==> src/rtl/sdram_write_buffer_pkg.sv <==
// Shared definitions for the SDRAM posted-write buffer.
//   wb_state_e   : drain FSM state encoding (IDLE = 0, REQ = 1)
//   entry_width  : width of one FIFO entry {address, data}
package sdram_write_buffer_pkg;

  typedef enum logic {
    IDLE = 1'b0,
    REQ  = 1'b1
  } wb_state_e;

  function automatic int entry_width(input int addr_w, input int data_w);
    return addr_w + data_w;
  endfunction

endpackage

==> src/rtl/sdram_write_buffer_sync_fifo.sv <==
// Single-clock FIFO used to hold posted SDRAM writes.
// Ports:
//   clk, rst  : clock, asynchronous active-high reset (pointers/count only)
//   push, din : write din at the tail (ignored when full)
//   pop       : discard the head entry (ignored when empty)
//   head      : current head entry, valid whenever count != 0
//   count     : number of stored entries, 0..DEPTH
//   full      : count == DEPTH
//   empty     : count == 0
module sync_fifo #(
  parameter int WIDTH = 64,
  parameter int DEPTH = 4,
  localparam int PTR_W = $clog2(DEPTH)
) (
  input  logic             clk,
  input  logic             rst,
  input  logic             push,
  input  logic             pop,
  input  logic [WIDTH-1:0] din,
  output logic [WIDTH-1:0] head,
  output logic [PTR_W:0]   count,
  output logic             full,
  output logic             empty
);

  localparam logic [PTR_W:0] FULL_CNT = (PTR_W + 1)'(DEPTH);

  logic [WIDTH-1:0] mem [DEPTH];
  logic [PTR_W-1:0] wr_ptr;
  logic [PTR_W-1:0] rd_ptr;
  logic             do_push;
  logic             do_pop;

  assign full    = (count == FULL_CNT);
  assign empty   = (count == '0);
  assign do_push = push && !full;
  assign do_pop  = pop && !empty;
  assign head    = mem[rd_ptr];

  // Storage is data only; stale contents are unreachable after reset.
  always_ff @(posedge clk) begin
    if (do_push) mem[wr_ptr] <= din;
  end

  // Pointers are log2(DEPTH) bits and wrap naturally; count carries the
  // extra bit that distinguishes full from empty.
  always_ff @(posedge clk or posedge rst) begin
    if (rst) begin
      wr_ptr <= '0;
      rd_ptr <= '0;
      count  <= '0;
    end else begin
      if (do_push) wr_ptr <= wr_ptr + 1'b1;
      if (do_pop)  rd_ptr <= rd_ptr + 1'b1;
      case ({do_push, do_pop})
        2'b10:   count <= count + 1'b1;
        2'b01:   count <= count - 1'b1;
        default: count <= count;
      endcase
    end
  end

endmodule

==> src/rtl/sdram_write_buffer.sv <==
// Posted-write buffer between the SDRAM/GPIO write demux and the SDRAM
// controller. Every SDRAM-bound write is queued; the queue is drained one
// entry at a time over a req/ack handshake.
// Ports:
//   clk, rst          : clock, asynchronous active-high reset
//   wr_en_sdram       : write strobe from the demux (at most one per cycle)
//   wr_data_sdram     : write data
//   wr_address        : write address, forwarded unchanged
//   buf_full          : queue full, the pipeline must stall writes
//   buf_empty         : queue empty and no request outstanding
//   overflow_err      : sticky, a write arrived while full (cleared by rst)
//   sdram_wr_req      : request to the controller
//   sdram_wr_addr/data: request payload, stable while req is high
//   sdram_wr_ack      : controller accepted the current request
module sdram_write_buffer
  import sdram_write_buffer_pkg::*;
#(
  parameter int DATA_WIDTH = 32,
  parameter int ADDR_WIDTH = 32,
  parameter int DEPTH      = 4
) (
  input  logic                  clk,
  input  logic                  rst,
  input  logic                  wr_en_sdram,
  input  logic [DATA_WIDTH-1:0] wr_data_sdram,
  input  logic [ADDR_WIDTH-1:0] wr_address,
  output logic                  buf_full,
  output logic                  buf_empty,
  output logic                  overflow_err,
  output logic                  sdram_wr_req,
  output logic [ADDR_WIDTH-1:0] sdram_wr_addr,
  output logic [DATA_WIDTH-1:0] sdram_wr_data,
  input  logic                  sdram_wr_ack
);

  localparam int ENTRY_W = entry_width(ADDR_WIDTH, DATA_WIDTH);
  localparam int CNT_W   = $clog2(DEPTH) + 1;

  wb_state_e          state;
  wb_state_e          state_nxt;
  logic               load_head;
  logic               push;
  logic               pop;
  logic [ENTRY_W-1:0] fifo_head;
  logic [CNT_W-1:0]   fifo_count;
  logic               fifo_full;
  logic               fifo_empty;

  // Fullness comes from the registered count, so a pop on the same edge
  // never frees a slot for a push on that edge.
  assign push = wr_en_sdram && !fifo_full;
  assign pop  = (state == REQ) && sdram_wr_ack;

  sync_fifo #(
    .WIDTH (ENTRY_W),
    .DEPTH (DEPTH)
  ) u_fifo (
    .clk   (clk),
    .rst   (rst),
    .push  (push),
    .pop   (pop),
    .din   ({wr_address, wr_data_sdram}),
    .head  (fifo_head),
    .count (fifo_count),
    .full  (fifo_full),
    .empty (fifo_empty)
  );

  // The head is popped on the ack edge and the next one is only loaded from
  // IDLE, which inserts one bubble cycle between consecutive requests.
  always_comb begin
    state_nxt = state;
    load_head = 1'b0;
    case (state)
      IDLE: begin
        if (fifo_count != '0) begin
          load_head = 1'b1;
          state_nxt = REQ;
        end
      end
      REQ: begin
        if (sdram_wr_ack) state_nxt = IDLE;
      end
      default: state_nxt = IDLE;
    endcase
  end

  always_ff @(posedge clk or posedge rst) begin
    if (rst) state <= IDLE;
    else     state <= state_nxt;
  end

  // Payload registers keep the last request while IDLE.
  always_ff @(posedge clk or posedge rst) begin
    if (rst) begin
      sdram_wr_addr <= '0;
      sdram_wr_data <= '0;
    end else if (load_head) begin
      {sdram_wr_addr, sdram_wr_data} <= fifo_head;
    end
  end

  always_ff @(posedge clk or posedge rst) begin
    if (rst)                            overflow_err <= 1'b0;
    else if (wr_en_sdram && fifo_full)  overflow_err <= 1'b1;
  end

  assign sdram_wr_req = (state == REQ);
  assign buf_full     = fifo_full;
  assign buf_empty    = fifo_empty && (state == IDLE);

endmodule

==> config.mk <==
export PLATFORM = asap7
export DESIGN_NAME = sdram_write_buffer
export DESIGN_NICKNAME = d
export VERILOG_FILES = /design/src/rtl/sdram_write_buffer_pkg.sv /design/src/rtl/sdram_write_buffer_sync_fifo.sv /design/src/rtl/sdram_write_buffer.sv
export SDC_FILE = /design/constraint.sdc
export NUM_CORES = 1
export LEC_CHECK = 0
export BUFFER_PORTS_ARGS = -buffer_cell BUFx2_ASAP7_75t_R
export CORE_ASPECT_RATIO = 1.4
export CORE_MARGIN = 3
export CORE_UTILIZATION = 55
export CORNER = TC
export DETAILED_ROUTE_END_ITERATION = 10
export HOLD_SLACK_MARGIN = 6.0
export PLACE_DENSITY = 0.76
export SETUP_SLACK_MARGIN = 20.0
export SLEW_MARGIN = 20
export SYNTH_ARGS = -nofsm -noshare
export SYNTH_HDL_FRONTEND = slang
export SYNTH_SLANG_ARGS = --single-unit
==> constraint.sdc <==
# times in ps, capacitances in fF
create_clock -name clk -period 360 [get_ports clk]
set_clock_uncertainty 15 [all_clocks]
set_input_delay 72 -clock clk [delete_from_list [all_inputs] [get_ports clk]]
set_output_delay 72 -clock clk [all_outputs]
set_load 3 [all_outputs]
# After elaboration in Yosys (flattened, before gate mapping)
# Memory sizes are Yosys's and may differ from the RTL's. A register that Yosys moved wholly into a read port is not among the register bits.
# Index checks and enable logic that the tools add are counted.
# totals
regBits	9
latchBits	0
ram_bits	256
rom_bits	0
inputBits	68
output_inout_bits	68
wordCells	32
n_memories	1
# classes
add_sub_neg	4
multipliers	0
n_div	0
n_lt_le_gt_ge	0
eq_ne	3
n_shift	0
mux	7
bitwise_logic	1
reduce_logical	11
# memory_table
name	words	word_bits	rd	rd_ports_with_merged_regs	wr	line	source
u_fifo.mem	4	64	1	1	1	sdram_write_buffer_sync_fifo.sv:28	logic [WIDTH-1:0] mem [DEPTH];
# op_table
operator	n
$logic_and A1 B1 Y1	6
$pmux W3 S2	1
$mux W1	5
$add A2 B1 Y2 const B	2
$add A3 B1 Y3 const B	1
$eq A3 B3 Y1 const B	1
$logic_not A3 Y1	1
$reduce_bool A3 Y1	1
$sub A3 B1 Y3 const B	1
$eq A2 B1 Y1 const B	1
$eq A2 B2 Y1 const B	1
$logic_not A1 Y1	2
$pmux W1 S2	1
$reduce_bool A2 Y1	1
$not A1 Y1	1

# Longest topological paths before layout
# depth
depth_word	6
depth_mapped	7
depth_no_buf	4

# Hierarchy
# From an unflattened synthesis, not the netlist that was laid out.
# unflattened
hier_cells	1660
area_unflattened_um2	216.834
# by_module_without_submodules
module	instances	cells_each	area_per_inst_um2	seq_area_each_um2
sync_fifo	1	1376	174.450	77.303
sdram_write_buffer	1	284	42.384	25.019

# Worst setup path after synthesis
# Ideal clock, no wire load.
# synth_path
path_kind	register to register
start	reg u_fifo.count[1]
end	mem u_fifo.mem[3][54]
setup_time_ps	20.0
t_arrival_ps	226.5
required_time_ps	325.0
path_slack_ps	98.5
path_stages_with_launch	6
path_buffers	2
synth_period_minus_slack_ps	261.5
cell_sequence	DFFASRHQNx1 -> NAND2x2 -> OA211x2 -> BUFx4f -> BUFx2 -> AO21x1
# synth_via
elab_chain_len	6
# synth_lines
item	line	source
from (decl)	sdram_write_buffer_sync_fifo.sv:21	output logic [PTR_W:0] count,
from (signal assigned)	sdram_write_buffer_sync_fifo.sv:56	2'b10: count <= count + 1'b1;
from (signal assigned)	sdram_write_buffer_sync_fifo.sv:57	2'b01: count <= count - 1'b1;
from (signal assigned)	sdram_write_buffer_sync_fifo.sv:58	default: count <= count;
$eq A3 B3 Y1 (*)	sdram_write_buffer_sync_fifo.sv:34	assign full = (count == FULL_CNT);
$logic_not A1 Y1 (*)	sdram_write_buffer_sync_fifo.sv:36, sdram_write_buffer.sv:51	
$logic_and A1 B1 Y1	sdram_write_buffer.sv:51	assign push = wr_en_sdram && !fifo_full;
$logic_and A1 B1 Y1 (*)	sdram_write_buffer_sync_fifo.sv:36	assign do_push = push && !full;
$mux W1 (*)	sdram_write_buffer_sync_fifo.sv:42	if (do_push) mem[wr_ptr] <= din;
$mux W1 (not written as such) (*)	sdram_write_buffer_sync_fifo.sv:42	
to (decl)	sdram_write_buffer_sync_fifo.sv:28	
# Every way passes the cells marked *; elsewhere a longest branch is shown, timed or not.

# Final worst setup path
# layout_path
start	reg u_fifo.count[0]
end	out buf_empty
# layout_via
elab_chain_len	2
# layout_lines
item	line	source
$logic_not A3 Y1	sdram_write_buffer_sync_fifo.sv:35	assign empty = (count == '0);
$logic_and A1 B1 Y1	sdram_write_buffer.sv:110	assign buf_empty = fifo_empty && (state == IDLE);
to (decl)	sdram_write_buffer.sv:28	output logic buf_empty,
# Every way passes these cells.

==> run_results.csv <==
group,metric,value,unit
route,topRoutingLayerUsed,"M5",
cells_and_area,antenna_cells,0,
worst_setup_path,setup.worst_path.start_class,"register",
floorplanning,start_util,0.558,
floorplanning,rows,86,
floorplanning,pin_count,136,
sta,final.setup.tns,0,ps
sta,slew_viol_final,0,
clock_network,clk_pin_slew,21,ps
sta,grt_setup_unrepaired,"yes",
route,drt-m2-wl,1.62,mm
global_routing,grt_first_pass_wirelength,6.85,mm
route,drc_errors,0,
logic_synthesis,ys_seq_area_frac,0.473,
logic_synthesis,ys_seq_elements,329,
status,status,"finished clean",
worst_setup_path,crit_path_end_kind,"primary output",
global_routing,first_global_vias,13300,
pwr,p_int,3.93,mW
sta,hold_violations,0,
logic_synthesis,synth_commonest_cells,"256 x DFFHQNx1, 204 x INVx1, 203 x AO21x1, 133 x NOR2x1, 133 x OA211x2",
worst_setup_path,arrival,249,ps
logic_synthesis,synth_area,216,sq um
sta,fin_crit,336,ps
cells_and_area,fin_nets,1876,
clock_network,max-clock-path-buffers,3,
route,drtAntennaViolNets,0,
route,m3_length,2.25,mm
worst_setup_path,path_max_fanout,5,
cells_and_area,drive_above_1_share,0.303,
route,m4_wirelength,425,microns
pwr,powerDensity,25500,nW/um^2
place,routabilityCongestion,0.536,
clock_network,clock-sinks,329,
logic_synthesis,ys_async_sr_fraction,0.222,
sta,finalCritPeriodShare,0.933,
route,dr.pass1.iters,4,
route,wire_per_inst,2.22,microns
logic_synthesis,ys_types,28,
floorplanning,die_w,22.8,microns
pwr,p_leak,183,nW
place,placedInstanceArea,225,sq um
place,place.port_buffers,135,
global_routing,grt_max_degree,168,
clock_network,cts_buffers,18,
pwr,peakVddDrop,0.0154,V
worst_setup_path,cp.required,273,ps
worst_hold_path,hold_path_class,"in2reg",
sta,slew_headroom,0.427,
clock_network,htreeDepth,1,
sta,tightest_slew,183,ps
place,hpwl,2.77,mm
route,routed_wl,4.42,mm
pwr,power.net_switching,2.20,mW
pwr,switching_share,0.359,
worst_setup_path,critPathKind,"reg2out",
logic_synthesis,yosysTopAreaCell,"DFFHQNx1",
logic_synthesis,synth_cells,1593,
pwr,power_frac_comb,0.473,
floorplanning,coreArea,387,sq um
cells_and_area,area_growth,11.0,%
global_routing,track_usage,0.0774,
sta,fmax,2980,MHz
logic_synthesis,yosysMostFrequentCell,"DFFHQNx1",
logic_synthesis,synth_area_leaders,"DFFHQNx1 35%, DFFASRHQNx1 13%, AO21x1 8.2%",
route,vias,14200,
cells_and_area,stdcell_area,240,sq um
pwr,p_clk_frac,0.123,
sta,finalSetupViolations,0,
pwr,p_seq_frac,0.404,
logic_synthesis,syn_area_per_cell,0.136,sq um
logic_synthesis,netlist.area_leader.share,0.345,
clock_network,cts_tree,"built",
floorplanning,die_area,670,sq um
pwr,total_power,6.13,mW
route,dr.first_iter.drc_count,340,
job,max-cap-violations,0,
logic_synthesis,ys_warn_count,1,
clock_network,clk_latency,91,ps
route,post_drt_via_cell_ratio,7.14,
floorplanning,die_h,29.5,microns
clock_network,clk_root_buffer_cell,"BUFx8",
logic_synthesis,synthFlopType,"DFFHQNx1",
global_routing,overflow,0,
==> metrics by stage <==
step / hold slack [ps] / setup slack, ps / util / instances
global route: 6.16 / 16.5 / 0.620 / 1992
finish: 8.73 / 24.3 / 0.620 / 1992
floorplan: 51.1 / 84.0 / - / 1665
CTS: 6.06 / 19.8 / 0.614 / 1978
global placement: 52.1 / 62.2 / 0.581 / 1875
detailed placement: 52.7 / 57.4 / 0.581 / 1875
==> metal layers <==
metal / GRT usage / vias up
M1: - / 5611
M2: 0.170 / 7823
M3: 0.167 / 681
M4: 0.0195 / 99
M5: 0.0172 / 0
M6: 0 / 0
M7: 0 / -
==> sequential cells by signal, summed over array words and instances, names as in the netlist <==
signal,count
u_fifo.count,3
sdram_wr_req,1
sdram_wr_data,32
u_fifo.wr_ptr,2
overflow_err,1
u_fifo.mem,256
sdram_wr_addr,32
u_fifo.rd_ptr,2
==> logic make-up after synthesis <==
family,share of synthesized area
and+or+nand+nor,0.140
xor gates and xnor gates,0.00297
AOI/OAI and AO/OA,0.281
other,0.000202
DFF,0.473
buffers and inverters,0.102
==> cell type report <==
cell class	instances	area, sq um
clock buffers	25	6.31
well taps	172	5.02
multi-input cells	934	91.8
clock inverters	7	0.889
tie cells	73	3.19
inverters	204	8.98
repair buffers	248	21.5
flip-flops and latches	329	102
fillers	1935	147
==> layout by cell type (no fill, tap or decap), types with 4 or more instances in the layout <==
| cell type | Yosys | final |
|---|---|---|
| OR3x1 | 66 | 66 |
| BUFx24 | 0 | 4 |
| INVx3 | 0 | 5 |
| BUFx16f | 0 | 18 |
| OA21x2 | 65 | 65 |
| AO21x1 | 203 | 203 |
| INVx1 | 204 | 201 |
| BUFx6f | 33 | 15 |
| BUFx3 | 23 | 20 |
| TIEHIx1 | 1 | 73 |
| NAND2x1 | 129 | 129 |
| NOR2x1 | 133 | 133 |
| AO21x2 | 56 | 56 |
| DFFASRHQNx1 | 73 | 73 |
| DFFHQNx1 | 256 | 256 |
| AOI21x1 | 128 | 128 |
| BUFx2 | 59 | 209 |
| OA211x2 | 133 | 133 |
==> timing repair <==
item,CTS,global route
gates cloned,0,2
resized for setup,2,1
endpoints found under the hold margin,273,29
setup buffers,4,5
pin swaps,1,2
hold buffers,67,5
endpoints found under the setup margin,2,21
==> power by group through the flow <==
stage	logic, mW	registers (mW)	clock network (mW)
floorplan	2.59	2.48	0
global placement	2.79	2.51	0
detailed placement	2.82	2.52	0
CTS	2.87	2.48	0.761
global route	3.06	2.51	0.789
finish	2.90	2.48	0.753
==> worst max-delay path, stage by stage, from the launching register on <==
cell and delay (ps):
DFFASRHQNx1 81, AND3x4 43, AND2x4 19, BUFx6f 18
==> path summary, 6_finish.rpt <==
kind,startpoint,endpoint,slack [ps],cells past startpoint
max,u_fifo.count[0],buf_empty,24,3
min,wr_address[18],u_fifo.mem[2][50],9,3
max reg2reg,u_fifo.count[0],u_fifo.mem[0][22],30,6
min reg2reg,u_fifo.mem[1][42],u_fifo.mem[1][42],52,2
max in group asynchronous,rst,sdram_wr_data[22],209,6
min in group asynchronous,rst,sdram_wr_addr[27],19,5
No activity file was read; power rests on OpenSTA's default activity.
